### src/rtl/csi_tx_packetizer.sv
// Two-lane CSI-2 HS packet transmitter: sync, header+ECC, payload, CRC-16 footer, LP gap.
// Outputs are registered from the current state, so hs_data lags the state register by one cycle.
module csi_tx_packetizer #(
  parameter int HS_PREP = 4,
  parameter int LP_GAP  = 16
) (
  input  logic        word_clk,
  input  logic        reset,
  input  logic        cmd_valid,
  output logic        cmd_ready,
  input  logic [1:0]  cmd_vc,
  input  logic [5:0]  cmd_dt,
  input  logic [15:0] cmd_wc,
  input  logic [15:0] pix_data,
  input  logic        pix_valid,
  output logic        pix_ready,
  output logic        hs_en,
  output logic        hs_valid,
  output logic [15:0] hs_data,
  output logic        underrun,
  output logic        busy
);

  typedef enum logic [2:0] {IDLE, PREP, SYNC, HDR0, HDR1, PAYLOAD, CRC, GAP} state_t;

  state_t      state, state_nxt;
  logic [15:0] cnt;
  logic [1:0]  vc_q;
  logic [5:0]  dt_q;
  logic [15:0] wc_q;
  logic [15:0] crc;
  logic        accept, is_long;
  logic [15:0] pay_word, hdr0_word, hdr1_word, words_last;

  function automatic logic [5:0] hdr_ecc(input logic [23:0] d);
    logic [5:0] p;
    p[0] = d[0]^d[1]^d[2]^d[4]^d[5]^d[7]^d[10]^d[11]^d[13]^d[16]^d[20]^d[21]^d[22]^d[23];
    p[1] = d[0]^d[1]^d[3]^d[4]^d[6]^d[8]^d[10]^d[12]^d[14]^d[17]^d[20]^d[21]^d[22]^d[23];
    p[2] = d[0]^d[2]^d[3]^d[5]^d[6]^d[9]^d[11]^d[12]^d[15]^d[18]^d[20]^d[21]^d[22];
    p[3] = d[1]^d[2]^d[3]^d[7]^d[8]^d[9]^d[13]^d[14]^d[15]^d[19]^d[20]^d[21]^d[23];
    p[4] = d[4]^d[5]^d[6]^d[7]^d[8]^d[9]^d[16]^d[17]^d[18]^d[19]^d[20]^d[22]^d[23];
    p[5] = d[10]^d[11]^d[12]^d[13]^d[14]^d[15]^d[16]^d[17]^d[18]^d[19]^d[21]^d[22]^d[23];
    return p;
  endfunction

  // Reflected CRC-16 (poly 0x1021 bit-reversed = 0x8408), one byte LSB-first.
  function automatic logic [15:0] crc16_byte(input logic [15:0] c, input logic [7:0] b);
    logic [15:0] r;
    r = c ^ {8'h00, b};
    for (int i = 0; i < 8; i++) begin
      r = r[0] ? ((r >> 1) ^ 16'h8408) : (r >> 1);
    end
    return r;
  endfunction

  assign cmd_ready  = (state == IDLE);
  assign pix_ready  = (state == PAYLOAD);
  assign busy       = (state != IDLE);
  assign accept     = cmd_valid && cmd_ready;
  assign is_long    = (dt_q >= 6'h10);
  assign pay_word   = pix_valid ? pix_data : 16'h0000;
  assign hdr0_word  = {wc_q[7:0], vc_q, dt_q};
  assign hdr1_word  = {2'b00, hdr_ecc({wc_q, vc_q, dt_q}), wc_q[15:8]};
  assign words_last = {1'b0, wc_q[15:1]} - 16'd1;

  always_comb begin
    state_nxt = state;
    unique case (state)
      IDLE:    if (accept) state_nxt = (HS_PREP > 1) ? PREP : SYNC;
      PREP:    if (cnt == 16'(HS_PREP - 2)) state_nxt = SYNC;
      SYNC:    state_nxt = HDR0;
      HDR0:    state_nxt = HDR1;
      HDR1: begin
        if (!is_long)            state_nxt = GAP;
        else if (wc_q == 16'd0)  state_nxt = CRC;
        else                     state_nxt = PAYLOAD;
      end
      PAYLOAD: if (cnt == words_last) state_nxt = CRC;
      CRC:     state_nxt = GAP;
      // One GAP cycle overlaps the last HS output word, hence LP_GAP+1 cycles here.
      GAP:     if (cnt == 16'(LP_GAP)) state_nxt = IDLE;
      default: state_nxt = IDLE;
    endcase
  end

  always_ff @(posedge word_clk) begin
    if (reset) begin
      state <= IDLE;
      cnt   <= 16'd0;
    end else begin
      state <= state_nxt;
      cnt   <= (state_nxt != state) ? 16'd0 : cnt + 16'd1;
    end
  end

  always_ff @(posedge word_clk) begin
    if (reset) begin
      vc_q <= 2'd0;
      dt_q <= 6'd0;
      wc_q <= 16'd0;
      crc  <= 16'hFFFF;
    end else begin
      if (accept) begin
        vc_q <= cmd_vc;
        dt_q <= cmd_dt;
        wc_q <= (cmd_dt >= 6'h10) ? {cmd_wc[15:1], 1'b0} : cmd_wc;
      end
      if (state == HDR1)
        crc <= 16'hFFFF;
      else if (state == PAYLOAD)
        crc <= crc16_byte(crc16_byte(crc, pay_word[7:0]), pay_word[15:8]);
    end
  end

  always_ff @(posedge word_clk) begin
    if (reset) begin
      hs_en    <= 1'b0;
      hs_valid <= 1'b0;
      hs_data  <= 16'h0000;
      underrun <= 1'b0;
    end else begin
      hs_en    <= 1'b0;
      hs_valid <= 1'b0;
      hs_data  <= 16'h0000;
      underrun <= 1'b0;
      unique case (state)
        IDLE: hs_en <= accept;
        PREP: hs_en <= 1'b1;
        SYNC: begin hs_en <= 1'b1; hs_valid <= 1'b1; hs_data <= 16'hB8B8;   end
        HDR0: begin hs_en <= 1'b1; hs_valid <= 1'b1; hs_data <= hdr0_word; end
        HDR1: begin hs_en <= 1'b1; hs_valid <= 1'b1; hs_data <= hdr1_word; end
        PAYLOAD: begin
          hs_en    <= 1'b1;
          hs_valid <= 1'b1;
          hs_data  <= pay_word;
          underrun <= !pix_valid;
        end
        CRC:  begin hs_en <= 1'b1; hs_valid <= 1'b1; hs_data <= crc; end
        default: ;
      endcase
    end
  end

endmodule
### config.mk
export PLATFORM = asap7
export DESIGN_NAME = csi_tx_packetizer
export DESIGN_NICKNAME = d
export VERILOG_FILES = /design/src/rtl/csi_tx_packetizer.sv
export SDC_FILE = /design/constraint.sdc
export NUM_CORES = 1
export LEC_CHECK = 0
export BUFFER_PORTS_ARGS = -buffer_cell BUFx2_ASAP7_75t_R
export CAP_MARGIN = 5
export CORE_ASPECT_RATIO = 1.5
export CORE_MARGIN = 2.5
export CORE_UTILIZATION = 55
export CORNER = TC
export CTS_BUF_LIST = BUFx4_ASAP7_75t_R BUFx8_ASAP7_75t_R
export CTS_CLUSTER_DIAMETER = 15
export DETAILED_ROUTE_END_ITERATION = 8
export PLACE_DENSITY = 0.77
export SYNTH_ARGS = -nofsm -noshare
export SYNTH_HDL_FRONTEND = slang
export SYNTH_SLANG_ARGS = --single-unit
### constraint.sdc
# times in ps, capacitances in fF
create_clock -name word_clk -period 450 [get_ports word_clk]
set_input_delay 45 -clock word_clk [delete_from_list [all_inputs] [get_ports word_clk]]
set_output_delay 45 -clock word_clk [all_outputs]
set_load 5 [all_outputs]
---- Yosys cells after proc, flatten, opt, wreduce, memory -nomap -nowiden ----
Index checks and enable logic that the tools add are counted.
W data, S select, Z words.
word-level totals
  bits of input ports ..................... 44
  bits in latches ......................... 0
  flip-flop bits (word level) ............. 78
  memories ................................ 0
  output and inout bits ................... 22
  memory bits (read-only) ................. 0
  memory bits (writable) .................. 0
  logic and storage cells ................. 155
operators by class
  muxes and demuxes ....................... 28
  bitwise operators ....................... 92
  reductions and logical operators ........ 10
  multipliers ............................. 0
  shift operators ......................... 0
  order comparisons ....................... 2
  add/sub/neg operators ................... 2
  div/mod/pow operators ................... 0
  equal/unequal tests ..................... 11
operators by type and width
  operator                 number
  $mux W16                 17
  $pmux W16 S5             1
  $xor A1 B1 Y1            73
  $not A2 Y3               16
  $xor A16 B8 Y16          2
  $pmux W3 S8              1
  $add A16 B1 Y16 const B  1
  $eq A16 B16 Y1           1
  $eq A16 B2 Y1 const B    1
  $eq A16 B5 Y1 const B    1
  $logic_not A16 Y1        1
  $sub A15 B1 Y16 const B  1
  $eq A3 B3 Y1 const B     4
  $ge A6 B5 Y1 const B     2
  $mux W3                  4
  $eq A3 B2 Y1 const B     2
  $reduce_or A2 Y1         3
  $reduce_or A6 Y1         1
  $reduce_or A5 Y1         1
  $mux W2                  2
  $eq A3 B1 Y1 const B     1
  $logic_not A3 Y1         1
  $ne A3 B3 Y1             1
  $reduce_bool A3 Y1       1
  5 further kinds          6

---- Longest topological paths before layout ----
Gate-level depths: netlist of the first run.
  word-level depth ........................ 35
  depth in mapped cells ................... 10
  mapped depth without buffers ............ 8

---- Worst setup path before layout of the first run ----
No wires, ideal clock.
  kind .................................... register to register
  start point ............................. reg cnt[2]
  end point ............................... reg cnt[15]
  cell stages (with the launch flop) ...... 9
  data arrival time ....................... 363.1 ps
  path buffers ............................ 0
  path slack .............................. 70.1 ps
  required time ........................... 433.1 ps
  clock period less this slack ............ 379.9 ps
  library setup time ...................... 16.9 ps
  path through ............................ DFFHQNx1 -> OR5x1 -> OR3x1 -> OR3x1 -> OR2x2 -> OR4x1 -> OR3x1 -> XNOR2x1 -> AND2x2
between the ends
  cells in the longest elaborated chain, start to end .. 5
  elaborated cells between the ends (all ways) .. 10
  those cells by class .................... 1 x add/sub; 4 x eq/ne; 4 x mux; 1 x reduce/logical
ends and longest elaborated chain
  item                                         line        RTL
  from (decl)                                  27          logic [15:0] cnt;
  from (signal assigned)                       92          cnt <= (state_nxt != state) ? 16'd0 : cnt + 16'd1;
  $eq A16 B5 Y1, or another cell as far along  81          GAP: if (cnt == 16'(LP_GAP)) state_nxt = IDLE;
  $mux W3 (on tied branches)                   81, 70, 78
  $pmux W3 S8                                  68          unique case (state)
  $ne A3 B3 Y1                                 92
  $reduce_or A2 Y1 (no source line)            --
Several ways; a longest one is shown, not always the timed one.
A chain may end at the register's enable or synchronous reset.

---- Worst setup path after layout of the first run ----
Ends and elaborated chain as after synthesis.

==> results of run 1 <==
worst min-delay path by stage:
stage / end / slack (ps) / depth (start not counted)
3_3_place_gp: wc_q[0] / 73 / 2
4_1_cts: wc_q[0] / 1 / 2
5_1_grt: wc_q[0] / 1 / 2
2_1_floorplan: hs_en / 55 / 2
3_5_place_dp: wc_q[0] / 73 / 2
6_report: wc_q[0] / 2 / 2
stage by stage:
step	hold WS [ps]	worst slack (ps)
after global placement	73.1	59.1
final	1.86	46.6
after floorplan	55.1	70.1
after CTS	1.22	47.3
after detailed placement	73.0	49.2
after global routing	0.993	36.6
kinds of logic after synthesis:
logic type | synth area share, %
AO/OA/AOI/OAI | 18.9
XOR/XNOR | 25.9
flip-flops | 29.6
buffers and inverters | 6.92
AND/OR/NAND/NOR | 18.7
power by group through the flow:
stage          clock network [mW]  registers [mW]  logic [mW]
6_report                    0.127           0.228       0.256
5_1_grt                     0.134           0.228       0.264
4_1_cts                     0.128           0.228       0.255
3_5_place_dp                    0           0.237       0.255
3_3_place_gp                    0           0.236       0.252
2_1_floorplan                   0           0.230       0.233
sequential cells by signal, summed over array words and instances (netlist names):
signal	count
state	3
wc_q	16
cnt	16
hs_valid	1
hs_en	1
dt_q	6
hs_data	16
vc_q	2
crc	16
underrun	1
routing by layer:
layer | up-vias | global-route usage [%] | part of all wire (%)
M7 | - | 0 | 0
M6 | 0 | 0 | 0
M5 | 0 | 3.41 | 6.5
M4 | 60 | 1.96 | 7.2
M3 | 286 | 16.7 | 54
M2 | 2836 | 13.2 | 32
M1 | 2067 | - | -
worst register-to-register path: stages (launching register included):
cell                  delay [ps]
DFFHQNx1_ASAP7_75t_R          74
OR5x1_ASAP7_75t_R             66
OR3x1_ASAP7_75t_R             46
OR3x1_ASAP7_75t_R             41
OR2x2_ASAP7_75t_R             34
OR4x1_ASAP7_75t_R             53
OR3x1_ASAP7_75t_R             42
XNOR2x1_ASAP7_75t_R           24
AND2x2_ASAP7_75t_R            21
layout by cell type (no fill, tap or decap), types with 2 or more instances in the layout:
master                Yosys  layout
AO21x1_ASAP7_75t_R       34      34
NOR2x1_ASAP7_75t_R        7       7
OR4x1_ASAP7_75t_R         4       4
OAI22x1_ASAP7_75t_R       7       7
NAND2x1_ASAP7_75t_R      40      40
OA211x2_ASAP7_75t_R      30      30
AND2x2_ASAP7_75t_R       41      41
OR2x2_ASAP7_75t_R         5       5
XNOR2x2_ASAP7_75t_R      95      95
AOI21x1_ASAP7_75t_R      10      10
AND5x1_ASAP7_75t_R        9       9
AND3x1_ASAP7_75t_R       23      23
OAI21x1_ASAP7_75t_R      13      13
BUFx4_ASAP7_75t_R         0      10
OR3x1_ASAP7_75t_R        15      15
AO32x1_ASAP7_75t_R        8       8
AO221x1_ASAP7_75t_R       6       6
INVx4_ASAP7_75t_R         0       4
BUFx2_ASAP7_75t_R        27      65
XOR2x2_ASAP7_75t_R       28      28
OA21x2_ASAP7_75t_R        9       9
INVx1_ASAP7_75t_R        56      56
AOI22x1_ASAP7_75t_R       3       3
BUFx3_ASAP7_75t_R         9      18
OA222x2_ASAP7_75t_R       2       2
DFFHQNx1_ASAP7_75t_R     78      78
AO222x2_ASAP7_75t_R       4       4
AND4x1_ASAP7_75t_R        8       8
final cells by class:
class	count	area (um^2)	area share (%)
clock buffer	11	1.20	1.40
clock inverter	5	0.408	0.480
tap	104	3.03	3.56
multi-input combinational	407	48.8	57.4
timing repair buffer	84	6.46	7.59
inverter	56	2.45	2.88
sequential	78	22.7	26.7
==> results list, run 1 <==
* Result of the run: finished, final reports clean
* Slowest cell on the critical path: DFFHQNx1_ASAP7_75t_R
- In the detailed route, the total length drawn on M3 is 960 um.
* Total stage count of the critical path: 8
- Flip-flop and latch count after synthesis: slightly below 80
- STA classifies the critical path endpoint as a register.
* Worst clock skew: 4.84 ps
- For the pin with the worst max-slew slack, the measured transition is ~130 ps.
- Clock latency at the later pin of the worst-skew pair: 65 ps
* Clock-pin slew on the worst setup and hold paths: approximately 25 ps
- First-pass GRT wire length: roughly 2700 um
- DRT M2 WL: approximately 560 um
- Relative contribution of the clock network to total power: approximately a fifth
- On the worst path, the slowest cell contributes a delay of roughly 74 ps.
- Hold-fix buffers, CTS: 0
- Vias after detailed routing: 5249
- The share of the Yosys chip area taken by registers is just under 30%.
- Min-delay worst type: input pin to register
* Syn Area/Cell: around 0.13 um^2
- Internal power comes to about 0.42 mW.
- Measured against its own limit, the worst slew margin works out to 60.2%.
- In the routed layout, each cell is associated on average with a via count of around 7.
- GRT Overall Usage: ~7.3%
* Pwr per Cell Area: slightly above 7000 mW/mm^2
* Critical-path maximum fanout: 6
* Cell row count: 52
- The post-route netlist has 49.1% of its cells at a drive strength greater than 1.
* Net count reported at finish: between 600 and 700
- Max rail drop VDD: 3.00 mV
- Synth area leaders: DFFHQNx1_ASAP7_75t_R (30%), XNOR2x2_ASAP7_75t_R (20%), XOR2x2_ASAP7_75t_R (5.8%)
- Total setup buffers inserted after CTS: 0
- In this run the clock root is driven by a BUFx4_ASAP7_75t_R.
* RSZ-0062 raised after global routing: no
- Main flop type after synthesis: DFFHQNx1_ASAP7_75t_R
* Reg power frac: roughly 37%
- Once the clock tree was built, the resizer swapped 0 gates to a different size.
* Net count after synthesis: 622
- For this configuration, the core starts out at a cell density of a little under three fifths.
- The endpoint identified for the worst register-to-register timing path is cnt[15].
* Asr flop ratio synth: 0%
* Final total power: 0.611 mW
* Data required time at the worst endpoint: 512 ps
* Synth area leader: DFFHQNx1_ASAP7_75t_R
* FF-to-FF setup slack: 47 ps
* Length of the first detailed-routing pass in iterations: 4
- In the synthesized netlist, the number of instances is around 580.
* Area share of the largest cell type after synthesis: 29.6%
- In the routed design, unresolved DRC markers number 0.
- The final count of pins violating max slew is 0.
* # diodes: 0
- Maximum buffer depth of the clock tree: 2
- The worst setup path is launched from a register.
- Die Span Y: about 19 um
- Largest net degree at the start of global routing: 29
- Overflow after GRT: 0
* Number of distinct library cells after synthesis: 33
* Switching Fraction: a little over 30%
- For the final routed database, the setup TNS stands at 0 ps.
- Finished Core Util: between 60% and 70%
* Category of cells accounting for the largest share of critical-path delay: simple AND/OR/NAND/NOR gates
* Post-Place Cells: 729
* List of most frequent post-synthesis cells: XNOR2x2_ASAP7_75t_R (95), DFFHQNx1_ASAP7_75t_R (78), INVx1_ASAP7_75t_R (56), AND2x2_ASAP7_75t_R (41), NAND2x1_ASAP7_75t_R (40)
- Half-perimeter wire length after placement: around 1500 um
- The critical path contains buffers and inverters numbering 0 combined.
- By instance count, the cell type seen most on the critical path is OR3x1_ASAP7_75t_R.
- TritonCTS built the clock tree.
- The clock tree synthesis step divided the H-tree into 3 levels.
- The finished cells cover roughly 85 um^2.
- The critical path goes through OR5x1 -> OR3x1 -> OR3x1 -> OR2x2 -> OR4x1 -> OR3x1 -> XNOR2x1 -> AND2x2.
- For this run, the number of Yosys warnings is 1.
- # port buffers: 65
- Vias in the first global route: between 5000 and 6000
* Gate power share: a little over two fifths
- The detail route stage leaves a number of antenna-violating nets equal to 0.
- Wire segments on M4 add up to 127 um in the final route.
- The number of clock buffers added by TritonCTS is 9.
* Cell with the most instances after synthesis: XNOR2x2_ASAP7_75t_R
- Cell Count, Final, Fillers Out: 745
- The startpoint identified for the worst hold timing path is reset.
- Wire length per cell after detailed routing: between 2 and 2.5 um
* CP startpoint: cnt[2]
* Final critical-path required period: between 400 and 500 ps
- Width of the die: around 15 um
* Critical Path End: cnt[15]
* Critical path data arrival time: roughly 460 ps
- Syn-to-layout area delta: 10.7%
- After synthesis the cells add up to around 77 um^2.
- Counting the fill cells in the layout gives about 750.
- Based on the critical path, the design can be clocked at up to around 2.5 GHz.
- The final critical path takes up around 90% of the cycle.
- Max-cap violations in this run came to 0.
* Aggregate routed wire length: ~1800 um
- Counting cells, the worst reg-to-reg path comes to 8.
* I/O pins: 66
* Last weighted congestion value of the routability-driven placer: roughly 0.63
* Final hold violation count: 0
- Cell area after placement: ~84 um^2
- The startpoint identified for the worst register-to-register timing path is cnt[2].
* Total leakage power: about 76 nW
- The core region is ~130 um^2.
- Final-report setup violation count: 0
- The worst setup path is of the register to register kind.
- Die Footprint: 286 um^2
- Switching power: 0.188 mW
* Detailed Route Iter0 Violations: 89
* CTS sink count: 78
(Power assumes the default switching activity.)
==> run 2, diff against run 1 <==
RECOVER_POWER = 100   (was unset)
==> run 2 against run 1 <==
  * Flip-flop and latch count unchanged
  * Register-to-register slack got worse by 11 ps
  * Core utilization decreased by 0.19 points
  * Cell count unchanged
  * Fmax decreased by 2.7%
  * Sequential share of layout area increased by 0.083 points
  * Worst setup slack got worse by 11 ps
  * Highest routed layer unchanged
==> results list, run 2 (synthesis gave the netlist of run 1 again) <==
- CTS Buf Count: 9 (unchanged)
- The post-CTS setup-driven buffer insertion count is 0 (unchanged).
* Aggregate routed wire length: 1770 um (+0.45%)
* Die Span Y: 19.5 um (unchanged)
* Cell row count: 52 (unchanged)
- The sequential cell area in the final layout is 22.7 um^2 (unchanged).
* Tcrit/Tclk final: 92.1% (+2.4 points)
- Vias after detailed routing: 5243 (-0.11%)
* Post-Place Cells: 729 (unchanged)
- The count of cells resized by post-cts repair is 0 (unchanged).
- The post-layout minimum cycle time came to 414 ps (+11.0 ps).
- Final-report setup violation count: 0 (unchanged)
- Longest individual stage delay on the worst path: 90 ps (+16 ps)
- The signal on the critical path passes through AND3x1 -> AND5x1 -> XNOR2x2 -> AND4x1 -> AND5x1 -> AND3x1 -> AOI211x1 -> BUFx2 -> AND2x2.
- Kind of launch point of the worst setup path: register
* GRT Overall Usage: 7.35% (unchanged)
- The number of buffers and inverters on the critical path is 1 (+1).
- Transition time of the tightest slew-check pin: 124 ps (-3.37 ps)
* Relative contribution of the clock network to total power: 20.8% (about the same)
* Finished Core Util: 62.9% (-0.19 points)
- The fraction of final layout cells sized beyond drive strength 1 is 49.0% (-0.16 points).
* Last weighted congestion value of the routability-driven placer: 0.633 (unchanged)
* First-pass GRT wire length: 2670 um (unchanged)
- The sequential share of power is 37.4% (about the same).
- Leading cell type in the layout, fill and taps excluded: XNOR2x2_ASAP7_75t_R
- Clock-pin slew on the worst setup and hold paths: 25 ps (about the same)
- The worst slew margin relative to its limit came to 61.3% (+1.1 points).
- The latest clock arrival within the worst-skew pair came to 65 ps (about the same).
* Initial Utilization: 57.0% (unchanged)
- Setup repair after global routing left no endpoint under its margin.
* CTS sink count: 78 (unchanged)
* Width of the die: 14.7 um (unchanged)
- Clock tree from TritonCTS: done
* Largest net degree at the start of global routing: 29 (unchanged)
- The run finished with clean final reports.
- Cell area after placement: 83.5 um^2 (unchanged)
- Category of cells accounting for the largest share of critical-path delay: simple AND/OR/NAND/NOR gates
* Footprint of the multi-input gates: 48.7 um^2 (-0.24%)
- The number of buffers added to fix hold violations after cts was 0 (unchanged).
* Type of the setup path with the least slack: register to register
- The arrival time of the worst setup path came to 475 ps (+10 ps).
- The number of input and output port buffers inserted is 65 (unchanged).
- Vias per cell: 7.04 (-0.11%)
* Die Footprint: 286 um^2 (unchanged)
* Max rail drop VDD: 3.00 mV (+0.11%)
- The largest individual stage delay along the critical path comes from the cell DFFHQNx1_ASAP7_75t_R.
* Final hold violation count: 0 (unchanged)
- The clock skew after layout is 4.94 ps (+0.0976 ps).
* Remaining antenna violation count after routing: 0 (unchanged)
* Switching power: 0.188 mW (about the same)
- The total internal power came to 0.422 mW (-0.33%).
* Maximum buffer depth of the clock tree: 2 (unchanged)
- The core area came to 135 um^2 (unchanged).
* Max-cap check violation count: 0 (unchanged)
- Total leakage power: 75.1 nW (-0.66%)
- The power density over the cells was 7180 mW/mm^2 (about the same).
- DRC violation count after routing: 0 (unchanged)
* Total of fill cells in the finished design: 752 (+0.40%)
- Gate power share: 41.8% (about the same)
- The required time at the endpoint of the critical path is 511 ps (about the same).
- Maximum operating frequency: 2.41 GHz (-2.7%)
- Overflow after GRT: 0 (unchanged)
* Total non-filler cell area in the finished layout: 84.9 um^2 (-0.31%)
- # diodes: 0 (unchanged)
- Length of the first detailed-routing pass in iterations: 3 (-1)
- Max-slew violations: 0 (unchanged)
* Cell Count, Final, Fillers Out: 745 (unchanged)
- The number of nets at the end of the flow is 680 (unchanged).
- The total negative slack for setup checks was 0 ps (unchanged).
* Syn-to-layout area delta: 10.4%
- The maximum level of the CTS H-tree is 3 (unchanged).
* Critical-path maximum fanout: 16 (+10)
- Switching Fraction: 30.8% (+0.049 points)
- In the layout the commonest cells are XNOR2x2_ASAP7_75t_R (95), DFFHQNx1_ASAP7_75t_R (78), BUFx2_ASAP7_75t_R (71).
- CTS placed an instance of BUFx4_ASAP7_75t_R at the clock tree root.
- The total half-perimeter wirelength after legalization and detailed placement was 1450 um (unchanged).
- Final total power: 0.610 mW (-0.26%)
* Detailed Route Iter0 Violations: 103 (+16%)
* Wire length per cell after detailed routing: 2.38 um (+0.45%)
* Worst setup EP type: register
- I/O pins: 66 (unchanged)
- Vias in the first global route: 5025 (unchanged)
* Min-delay worst type: input pin to register
run 2: stage by stage:
stage	setup WS [ps]	hold slack [ps]
2_1_floorplan	70.1	55.1
3_3_place_gp	59.1	73.1
3_5_place_dp	49.2	73.0
4_1_cts	47.3	1.22
5_1_grt	23.8	0.993
6_report	35.6	2.91
run 2: worst register-to-register path: cells and delay by family (launching register included):
kind | cells | stage delay (ps)
compound gates | 1 | 14
xor+xnor | 1 | 25
buf+inv | 1 | 40
flops | 1 | 90
simple gates | 6 | 242
run 2: cell type report:
class | count | area share (%)
clock buffers | 11 | 1.41
clock inverters | 5 | 0.481
inverters | 56 | 2.89
multi-input cells | 407 | 57.4
flip-flops and latches | 78 | 26.8
well taps | 104 | 3.57
repair buffers | 84 | 7.44
run 2: worst paths after layout:
check           from       to  slack [ps]  cells after the start
min reg2reg   cnt[5]   cnt[6]          76                      2
max reg2reg  wc_q[1]   cnt[1]          36                      9
min            reset  wc_q[0]           3                      2
max          wc_q[1]   cnt[1]          36                      9
run 2: power by group through the flow:
stage	logic, mW	clock network (mW)	registers (mW)
2_1_floorplan	0.233	0	0.230
3_3_place_gp	0.252	0	0.236
3_5_place_dp	0.255	0	0.237
4_1_cts	0.255	0.128	0.228
5_1_grt	0.262	0.134	0.228
6_report	0.255	0.127	0.228
run 2: per-layer routing:
layer	global-route usage, %	share of wire (%)	wire length [um]
M2	13.2	32	567
M3	16.7	54	962
M4	1.96	7.1	126
M5	3.41	6.5	115
M6	0	0	0
M7	0	0	0
==> run 3, diff against run 2 <==
==> constraint.sdc (replaced) <==
# times in ps, capacitances in fF
create_clock -name word_clk -period 450 [get_ports word_clk]
set_input_delay 67.5 -clock word_clk [delete_from_list [all_inputs] [get_ports word_clk]]
set_output_delay 67.5 -clock word_clk [all_outputs]
set_load 5 [all_outputs]
==> run 3 against run 2 <==
  * Sequential power is essentially flat
  * Count of clock-buffer cells in the layout grew 1
  * Via count grew 1.8%
  * Cell count grew 0.13%
  * Core utilization grew 0.16 points
  * Die area is the same
  * Critical endpoint is now cnt[13]
==> results list, run 3 (synthesis gave the netlist of run 1 again) <==
- DRT M2 WL: 550 um (-3.0%)
- The total negative slack for setup checks is 0 ps (unchanged).
- Hold-fix buffers, CTS: 0 (unchanged)
- Pwr per Cell Area: 7240 mW/mm^2 (+0.74%)
* # port buffers: 65 (unchanged)
* Transition time of the tightest slew-check pin: 131 ps (+7.39 ps)
- Cell row count: 52 (unchanged)
- The starting density of the core was 57.0% (unchanged).
- Detailed Route Iter0 Violations: 134 (+30%)
- The final antenna diode count came to 0 (unchanged).
- The worst setup path is launched from a register.
* Wire length per cell after detailed routing: 2.39 um (+0.66%)
- Gates resized, CTS repair: 0 (unchanged)
- Die Footprint: 286 um^2 (unchanged)
* Die Span Y: 19.5 um (unchanged)
* Remaining antenna violation count after routing: 0 (unchanged)
- The buffer levels on the longest clock path was 2 (unchanged).
- Max-slew violations: 0 (unchanged)
- The post-CTS setup-driven buffer insertion count was 0 (unchanged).
- The first-pass GRT wire length is 2750 um (+2.8%).
- The largest fanout on the critical path was 16 (unchanged).
* Syn-to-layout area delta: 10.6%
- Critical path data arrival time: 481 ps (+6 ps)
- The final cell utilization of the core was 63.1% (+0.16 points).
- The final routed wirelength across all metal layers is 1790 um (+0.79%).
- Leading cell type in the layout, fill and taps excluded: XNOR2x2_ASAP7_75t_R
* Largest net degree at the start of global routing: 26 (-10%)
- I/O pins: 66 (unchanged)
* Vias per cell: 7.16 (+1.7%)
- Maximum operating frequency: 2.38 GHz (-1.3%)
* Worst hold-check slack: 26.6 ps (+23.7 ps)
- The power after layout came to 0.616 mW (+1.0%).
- The final count of negative-setup-slack endpoints was 0 (unchanged).
- CTS sink count: 78 (unchanged)
- CTS root buf: BUFx4_ASAP7_75t_R
- RSZ-0062 raised after global routing: no
- The fraction of final layout cells sized beyond drive strength 1 was 49.1% (+0.079 points).
- Commonest cells after routing, fill and taps aside: XNOR2x2_ASAP7_75t_R (95), DFFHQNx1_ASAP7_75t_R (78), BUFx2_ASAP7_75t_R (72)
- The switching share of power is 30.0% (-0.78 points).
* M3 wire len: 978 um (+1.7%)
* Gate power share: 41.5% (-0.3 points)
* CTS Buf Count: 9 (unchanged)
- The final weighted congestion in routability-driven placement was 0.613 (-3.1%).
- The latest clock arrival within the worst-skew pair came to 67 ps (+2 ps).
- The width of the die came to 14.7 um (unchanged).
* Data required time at the worst endpoint: 511 ps (about the same)
- Min-delay worst type: input pin to register
- Reg power frac: 37.0% (-0.4 points)
* Relative contribution of the clock network to total power: 21.5% (+0.7 points)
- The max capacitance violation total was 0 (unchanged).
* Length of the first detailed-routing pass in iterations: 4 (+1)
- Tcrit/Tclk final: 93.3% (+1.2 points)
- Cell area after placement: 83.8 um^2 (+0.28%)
- Total leakage power: 75.4 nW (+0.45%)
- The run finished with clean final reports.
* Clock-pin slew on the worst setup and hold paths: 23 ps (-2 ps)
* Overflow after GRT: 0 (unchanged)
- TritonCTS built the clock tree.
* Max rail drop VDD: 1.96 mV (-35%)
- Placeable core region: 135 um^2 (unchanged)
- The number of endpoints with negative hold slack in the final report is 0 (unchanged).
- Net count reported at finish: 682 (+0.29%)
- The maximum level of the CTS H-tree is 3 (unchanged).
- Max-slew headroom: 59.0% (-2.3 points)
- The clock skew after layout is 5.67 ps (+0.736 ps).
* Vias after detailed routing: 5338 (+1.8%)
- The post-route cell area came to 85.1 um^2 (+0.26%).
* Vias in the first global route: 5196 (+3.4%)
* Half-perimeter wire length after placement: 1460 um (+0.44%)
- Worst setup EP type: register
- The net switching power figure is 0.185 mW (-1.6%).
- GRT Overall Usage: 7.54% (+0.19 points)
- Internal cell power: 0.431 mW (+2.1%)
* Routed wl M4: 132 um (+4.8%)
- By startpoint and endpoint, the worst setup path is classified as register to register.
* DRC violation count after routing: 0 (unchanged)
* Final critical-path required period: 420 ps (+5.46 ps)
==> run 3: path summary, 6_finish.rpt <==
check	from	end	slack [ps]	cells after the start
hold reg to reg	crc[12]	crc[12]	77	2
hold / removal	reset	wc_q[0]	27	2
setup reg to reg	wc_q[1]	cnt[13]	30	9
setup / recovery	wc_q[1]	cnt[13]	30	9
==> run 3: routing by layer <==
layer  part of all wire [%]  track usage (%)
M2                       31             13.3
M3                       55             16.9
M4                      7.4             2.42
M5                      6.9             3.76
M6                        0                0
M7                        0                0
==> run 3: through the flow <==
stage | instances | setup WS (ps)
final | 746 | 30.1
after global routing | 746 | 21.1
after CTS | 746 | 51.1
after detailed placement | 731 | 50.2
after global placement | 731 | 57.9
after floorplan | 578 | 70.1
==> run 3: critical path, cell delays in order, from the launching register on <==
cell and delay, ps:
DFFHQNx1_ASAP7_75t_R 93, AND3x1_ASAP7_75t_R 60, AND5x1_ASAP7_75t_R 48, XNOR2x2_ASAP7_75t_R 25, AND4x1_ASAP7_75t_R 29, AND5x1_ASAP7_75t_R 41
AND3x1_ASAP7_75t_R 32, AOI211x1_ASAP7_75t_R 15, BUFx2_ASAP7_75t_R 42, AND2x2_ASAP7_75t_R 31
==> run 3: final cells by class <==
cell class / instances / area, um^2
Fill cell: 715 / 49.9
Multi-Input combinational cell: 407 / 48.7
Sequential cell: 78 / 22.7
Timing Repair Buffer: 86 / 6.47
Tap cell: 104 / 3.03
Inverter: 56 / 2.45
Clock buffer: 12 / 1.44
Clock inverter: 3 / 0.219
==> run 3: power groups by stage <==
stage                     logic [mW]  registers (mW)  clock network [mW]
after global placement         0.252           0.236                   0
after detailed placement       0.255           0.237                   0
after global routing           0.263           0.228               0.139
after floorplan                0.233           0.230                   0
final                          0.255           0.228               0.133
after CTS                      0.256           0.228               0.133
